## config.mk

```make
export PLATFORM = asap7
export DESIGN_NAME = bcast_mac_4lane
export DESIGN_NICKNAME = d
export VERILOG_FILES = /design/src/rtl/bcast_mac_4lane_pkg.sv /design/src/rtl/bcast_mac_lane.sv /design/src/rtl/bcast_mac_4lane.sv
export SDC_FILE = /design/constraint.sdc
export NUM_CORES = 2
export LEC_CHECK = 0
export BUFFER_PORTS_ARGS = -buffer_cell BUFx2_ASAP7_75t_R
export CAP_MARGIN = 40
export CORE_ASPECT_RATIO = 0.75
export CORE_MARGIN = 1
export CORE_UTILIZATION = 50
export CORNER = BC
export DETAILED_ROUTE_END_ITERATION = 10
export GPL_TIMING_DRIVEN = 0
export PLACE_DENSITY = 0.76
export SLEW_MARGIN = 20
export SYNTH_ARGS = -nofsm -noshare
export SYNTH_HDL_FRONTEND = slang
export SYNTH_HIERARCHICAL = 1
export SYNTH_MINIMUM_KEEP_SIZE = 0
export SYNTH_SLANG_ARGS = --single-unit
```

## constraint.sdc

```tcl
# times in ps, capacitances in fF
create_clock -name clk -period 1330 [get_ports clk]
set_clock_uncertainty 5 [all_clocks]
set_input_delay 199.5 -clock clk [delete_from_list [all_inputs] [get_ports clk]]
set_output_delay 199.5 -clock clk [all_outputs]
set_load 0.5 [all_outputs]
```

## src/rtl/bcast_mac_4lane_pkg.sv

```systemverilog
// Shared definitions for the four-lane broadcast MAC column.
// Latency: n/a (types, constants and a lane-slice helper only).
// Backpressure: n/a.
package bcast_mac_4lane_pkg;

   // FSM state encoding for the column controller.
   typedef enum logic [1:0] {
      ST_IDLE  = 2'd0,
      ST_ACCUM = 2'd1,
      ST_OUT   = 2'd2
   } state_t;

   localparam int LANE_W = 16;          // one signed operand lane
   localparam int BUS_W  = 64;          // broadcast bus: four lanes
   localparam int PROD_W = 2 * LANE_W;  // full-precision signed product

   // Extracts lane k from a 64-bit broadcast or weight word.
   function automatic logic [LANE_W-1:0] lane_slice(input logic [BUS_W-1:0] bus,
                                                    input int k);
      return bus[k*LANE_W +: LANE_W];
   endfunction

endpackage

```

## src/rtl/bcast_mac_lane.sv

```systemverilog
// One PE: signed 16x16 multiply feeding a wrapping ACC_W-bit accumulator.
// Latency: acc updates at the edge after en; acc_nxt is the combinational next value.
// Backpressure: none; en gates the update, clr has priority and zeroes the sum.
// Ports: clk, rst (sync, active-low), clr, en, data/weight (signed lanes),
//        acc_nxt (value acc will take at the coming edge).
module bcast_mac_lane
   import bcast_mac_4lane_pkg::*;
#(
   parameter int ACC_W = 40
) (
   input  logic              clk,
   input  logic              rst,
   input  logic              clr,
   input  logic              en,
   input  logic [LANE_W-1:0] data,
   input  logic [LANE_W-1:0] weight,
   output logic [ACC_W-1:0]  acc_nxt
);

   logic [ACC_W-1:0]         acc;
   logic signed [PROD_W-1:0] prod;
   logic signed [ACC_W-1:0]  prod_ext;

   assign prod     = $signed(data) * $signed(weight);
   // Size cast of a signed value sign-extends to the accumulator width.
   assign prod_ext = ACC_W'(prod);

   always_comb begin
      acc_nxt = acc;
      if (clr) begin
         acc_nxt = '0;
      end else if (en) begin
         // Plain modular add: overflow wraps, no saturation.
         acc_nxt = acc + prod_ext;
      end
   end

   always_ff @(posedge clk) begin
      if (!rst) begin
         acc <= '0;
      end else begin
         acc <= acc_nxt;
      end
   end

endmodule

```

## src/rtl/bcast_mac_4lane.sv

```systemverilog
// Four-PE column behind one broadcast fanout leaf: per-lane multiply by a
// stationary weight, accumulate over acc_len valid beats, present the sums once.
// Latency: last valid beat in cycle T -> result_v high in cycle T+1.
// Backpressure: none; beats arriving outside ACCUM are discarded and flagged on beat_drop.
// Ports: clk, rst (sync, active-low), start/acc_len (run control),
//        weight_load/weight_data (stationary weights, IDLE only),
//        brdcast_data_v/brdcast_data (beat input), busy, result_v, result_data, beat_drop.
module bcast_mac_4lane
   import bcast_mac_4lane_pkg::*;
#(
   parameter int LANES = 4,
   parameter int ACC_W = 40,
   parameter int LEN_W = 8
) (
   input  logic                   clk,
   input  logic                   rst,
   input  logic                   start,
   input  logic [LEN_W-1:0]       acc_len,
   input  logic                   weight_load,
   input  logic [BUS_W-1:0]       weight_data,
   input  logic                   brdcast_data_v,
   input  logic [BUS_W-1:0]       brdcast_data,
   output logic                   busy,
   output logic                   result_v,
   output logic [LANES*ACC_W-1:0] result_data,
   output logic                   beat_drop
);

   state_t                 state;
   logic [BUS_W-1:0]       weight_q;
   logic [LEN_W-1:0]       len_q;
   logic [LEN_W-1:0]       beat_cnt;
   logic [LANES*ACC_W-1:0] acc_nxt_all;
   logic                   start_ok;
   logic                   beat_en;
   logic                   last_beat;

   // A zero-length start is not a run; it is simply ignored.
   assign start_ok  = (state == ST_IDLE) && start && (acc_len != '0);
   assign beat_en   = (state == ST_ACCUM) && brdcast_data_v;
   assign last_beat = beat_en && (beat_cnt == len_q - LEN_W'(1));

   for (genvar k = 0; k < LANES; k++) begin : g_lane
      bcast_mac_lane #(
         .ACC_W (ACC_W)
      ) u_lane (
         .clk     (clk),
         .rst     (rst),
         .clr     (start_ok),
         .en      (beat_en),
         .data    (lane_slice(brdcast_data, k)),
         .weight  (lane_slice(weight_q, k)),
         .acc_nxt (acc_nxt_all[k*ACC_W +: ACC_W])
      );
   end

   always_ff @(posedge clk) begin
      if (!rst) begin
         state       <= ST_IDLE;
         weight_q    <= '0;
         len_q       <= '0;
         beat_cnt    <= '0;
         result_data <= '0;
         result_v    <= 1'b0;
         busy        <= 1'b0;
         beat_drop   <= 1'b0;
      end else begin
         result_v  <= 1'b0;
         beat_drop <= 1'b0;
         unique case (state)
            ST_IDLE: begin
               // Any beat here is discarded, including one alongside an accepted start.
               beat_drop <= brdcast_data_v;
               // Weight write and start may coincide; the run then sees the new weights
               // because the first beat cannot arrive before the next cycle.
               if (weight_load) begin
                  weight_q <= weight_data;
               end
               if (start_ok) begin
                  state       <= ST_ACCUM;
                  busy        <= 1'b1;
                  len_q       <= acc_len;
                  beat_cnt    <= '0;
                  result_data <= '0;
               end
            end
            ST_ACCUM: begin
               if (beat_en) begin
                  beat_cnt <= beat_cnt + LEN_W'(1);
                  if (last_beat) begin
                     // Capture the sums including this final beat so they are
                     // presented registered during OUT.
                     state       <= ST_OUT;
                     result_v    <= 1'b1;
                     result_data <= acc_nxt_all;
                  end
               end
            end
            ST_OUT: begin
               beat_drop <= brdcast_data_v;
               state     <= ST_IDLE;
               busy      <= 1'b0;
            end
            default: begin
               state <= ST_IDLE;
               busy  <= 1'b0;
            end
         endcase
      end
   end

endmodule

```

==> impl_metrics.tcl <==
set metrics [dict create \
    num_antenna_cells 0 \
    timing.critical_path.from_type "input port" \
    route.detailed.drc 0 \
    numClockSinks 405 \
    critical_path_class "input port to flip-flop" \
    core.rowCount 143 \
    dr_total_vias 73514 \
    finalCritPeriodShare 0.827 \
    placed_cells 9524 \
    nNetsFinal 10194 \
    grt_util_m4 0.0577 \
    crit_fanout 10 \
    post_synth_main_area_contributors "FAx1_ASAP7_75t_R 19%, DFFHQNx1_ASAP7_75t_R 12%, AND2x2_ASAP7_75t_R 10%" \
    grt-busiest-layer "M2" \
    cts_tree "done" \
    initial_core_util 0.502 \
    finalHoldViolations 0 \
    outcome "complete, no violations" \
    worstPathArrival_ps 1162 \
    timing.slew.headroom 0.543 \
    place_congestion 0.652 \
    final_cells 9572 \
    ys_seq_area_frac 0.118 \
    final_layout_size_suffix_gt1_frac 0.430 \
    worstSetupEndpointType "flip-flop" \
    grt_setup_unrepaired "no" \
    slew_viols_final 0 \
    placeableCoreArea_sq_um 1990 \
    grt_max_degree 27 \
    synth_area_sq_um 1000 \
    cts-root-to-sink-buffers 3 \
    htreeDepth 1 \
    synth_cell_type_count 56 \
    finalWorstPathRequiredPeriod_ps 1099 \
    via_per_inst 7.68 \
    detailed_place.area_sq_um 1030 \
    clock_latency_on_the_worst_skew_pair_ps 79 \
    critical_path.most_common_cell "FAx1_ASAP7_75t_R" \
    final_antenna_net_count 0 \
    cts-root-buf "BUFx16f_ASAP7_75t_R" \
    routed_wirelength_mm 24.3 \
    synth-async-reset-ratio 0 \
    max_cap_viol_count 0 \
    postSynthAreaPerCell_sq_um 0.114 \
    synth_top_area_share 0.190 \
    fmaxAchievable_mhz 910 \
    setup_violations 0 \
    finalSetupTns_ps 0 \
    grt_overflow 0 \
    hold_buffers 0 \
    drt-wirelength-per-cell_um 2.54 \
    post_cts.repair.setup_buffers 0 \
    post_synth_inst_count 8805 \
    stdcell_area_sq_um 1050 \
    synth.ff_latch_count 405 \
    groute.usage.overall 0.131 \
    max_stage_delay_ps 87 \
    timing.critical_path.slowest_stage_cell "FAx1_ASAP7_75t_R" \
    vias_in_the_first_global_route 67069 \
    synth.most_common_cell "INVx1_ASAP7_75t_R" \
    post_layout_worst_setup_margin_ps 231 \
    mappedNetlistNets 9878 \
    detailed_place_hpwl_mm 20.8 \
    path_clk_slew_ps 17 \
    detailedPlace.worstSlack_ps 167 \
    ios 304 \
    slew_at_the_pin_closest_to_its_max_slew_limit_ps 146 \
    use_m2 0.328 \
    critical_path_required_ps 1392 \
    synth_largest_area_cell "FAx1_ASAP7_75t_R" \
    yosys-top-cells-count "1,906 x INVx1_ASAP7_75t_R, 1,192 x AND2x2_ASAP7_75t_R, 932 x FAx1_ASAP7_75t_R" \
    die_area_sq_um 2190 \
    grt.m3_usage 0.244 \
    yosys_most_used_dff "DFFHQNx1_ASAP7_75t_R" \
    drt-initial-drc-count 1672 \
    cts-resized-gates 0 \
    cts_buf_count 26 \
    areaGrowthSynthToFinish_pct 5.02 \
    die_h_um 40.8 \
    first_pass_grt_wire_length_mm 37.0 \
    detailedRoute.firstPassIterationCount 5 \
    io_buffers 288 \
    floorplan.die.width_um 53.7 \
    min-delay-path-class "flip-flop to flip-flop" \
    ys.warnings.count 36 \
]
[final cells by class]
type	count	area, sq um
Timing Repair Buffer	288	21.0
Buffer	467	35.8
Tap cell	431	12.6
Sequential cell	405	118
Multi-Input combinational cell	6024	764
Clock inverter	14	3.88
Fill cell	9930	942
Inverter	1909	83.5
Clock buffer	34	12.9
[layout by cell type, fill, tap and decap left out, types with 66 or more instances in the layout]
cell,Yosys,final
INVx1_ASAP7_75t_R,1906,1906
AND2x2_ASAP7_75t_R,1192,1192
FAx1_ASAP7_75t_R,932,932
BUFx2_ASAP7_75t_R,436,725
XNOR2x2_ASAP7_75t_R,504,504
DFFHQNx1_ASAP7_75t_R,405,405
NAND2x1_ASAP7_75t_R,398,398
XOR2x2_ASAP7_75t_R,330,330
AND3x1_ASAP7_75t_R,284,284
NOR2x1_ASAP7_75t_R,271,271
AO21x1_ASAP7_75t_R,261,261
MAJx2_ASAP7_75t_R,258,258
OA211x2_ASAP7_75t_R,201,201
OR2x2_ASAP7_75t_R,197,197
OA21x2_ASAP7_75t_R,187,187
OR3x1_ASAP7_75t_R,163,163
AO22x2_ASAP7_75t_R,101,101
OAI21x1_ASAP7_75t_R,89,89
AND4x1_ASAP7_75t_R,80,80
OR4x1_ASAP7_75t_R,70,70
AO22x1_ASAP7_75t_R,69,69
AOI21x1_ASAP7_75t_R,66,66
[critical path: cells and delay by family]
family          cells  cell delay, ps
compound gates     11             262
xor+xnor            1              32
fa+ha+maj           6             290
buf+inv             9             221
simple gates        6             138
[flip-flops by register name (all words and copies together), names as in the netlist]
name	count
len_q	8
state	2
beat_drop	1
g_lane.u_lane/acc	160
beat_cnt	8
result_v	1
busy	1
result_data	160
weight_q	64
[cells by family (layout without fill, tap and decap cells)]
kind of cell / after synthesis / after routing / synth area share
AO/OA/AOI/OAI: 1202 / 1202 / 0.150
XOR/XNOR: 853 / 853 / 0.137
adder cells (fa/ha/maj): 1190 / 1190 / 0.224
buffers and inverters: 2376 / 2712 / 0.119
flip-flops: 405 / 405 / 0.118
AND/OR/NAND/NOR: 2779 / 2779 / 0.252
[through the flow]
stage / hold WS [ps] / util
6_report: 40.6 / 0.528
3_3_place_gp: 40.3 / 0.519
3_5_place_dp: 40.0 / 0.519
2_1_floorplan: 39.3 / -
4_1_cts: 40.8 / 0.528
5_1_grt: 41.3 / 0.528
[worst paths after layout]
| kind | from | to | slack (ps) | depth (start not counted) |
|---|---|---|---|---|
| setup reg to reg | weight_q[3]$_SDFFE_PN0P_ | result_data[39]$_SDFFE_PN0P_ | 332 | 33 |
| hold / removal | result_data[103]$_SDFFE_PN0P_ | result_data[103]$_SDFFE_PN0P_ | 41 | 2 |
| hold reg to reg | result_data[103]$_SDFFE_PN0P_ | result_data[103]$_SDFFE_PN0P_ | 41 | 2 |
| setup / recovery | brdcast_data[2] | result_data[39]$_SDFFE_PN0P_ | 231 | 33 |
[metal layers]
metal	wire (um)	vias to the layer above
M6	28	0
M7	0	-
M3	10900	5895
M2	8540	41257
M1	-	25902
M5	493	14
M4	4320	446
Power is not shown: default switching activity piles up to over one toggle a cycle in this logic, so the estimate is an artifact.
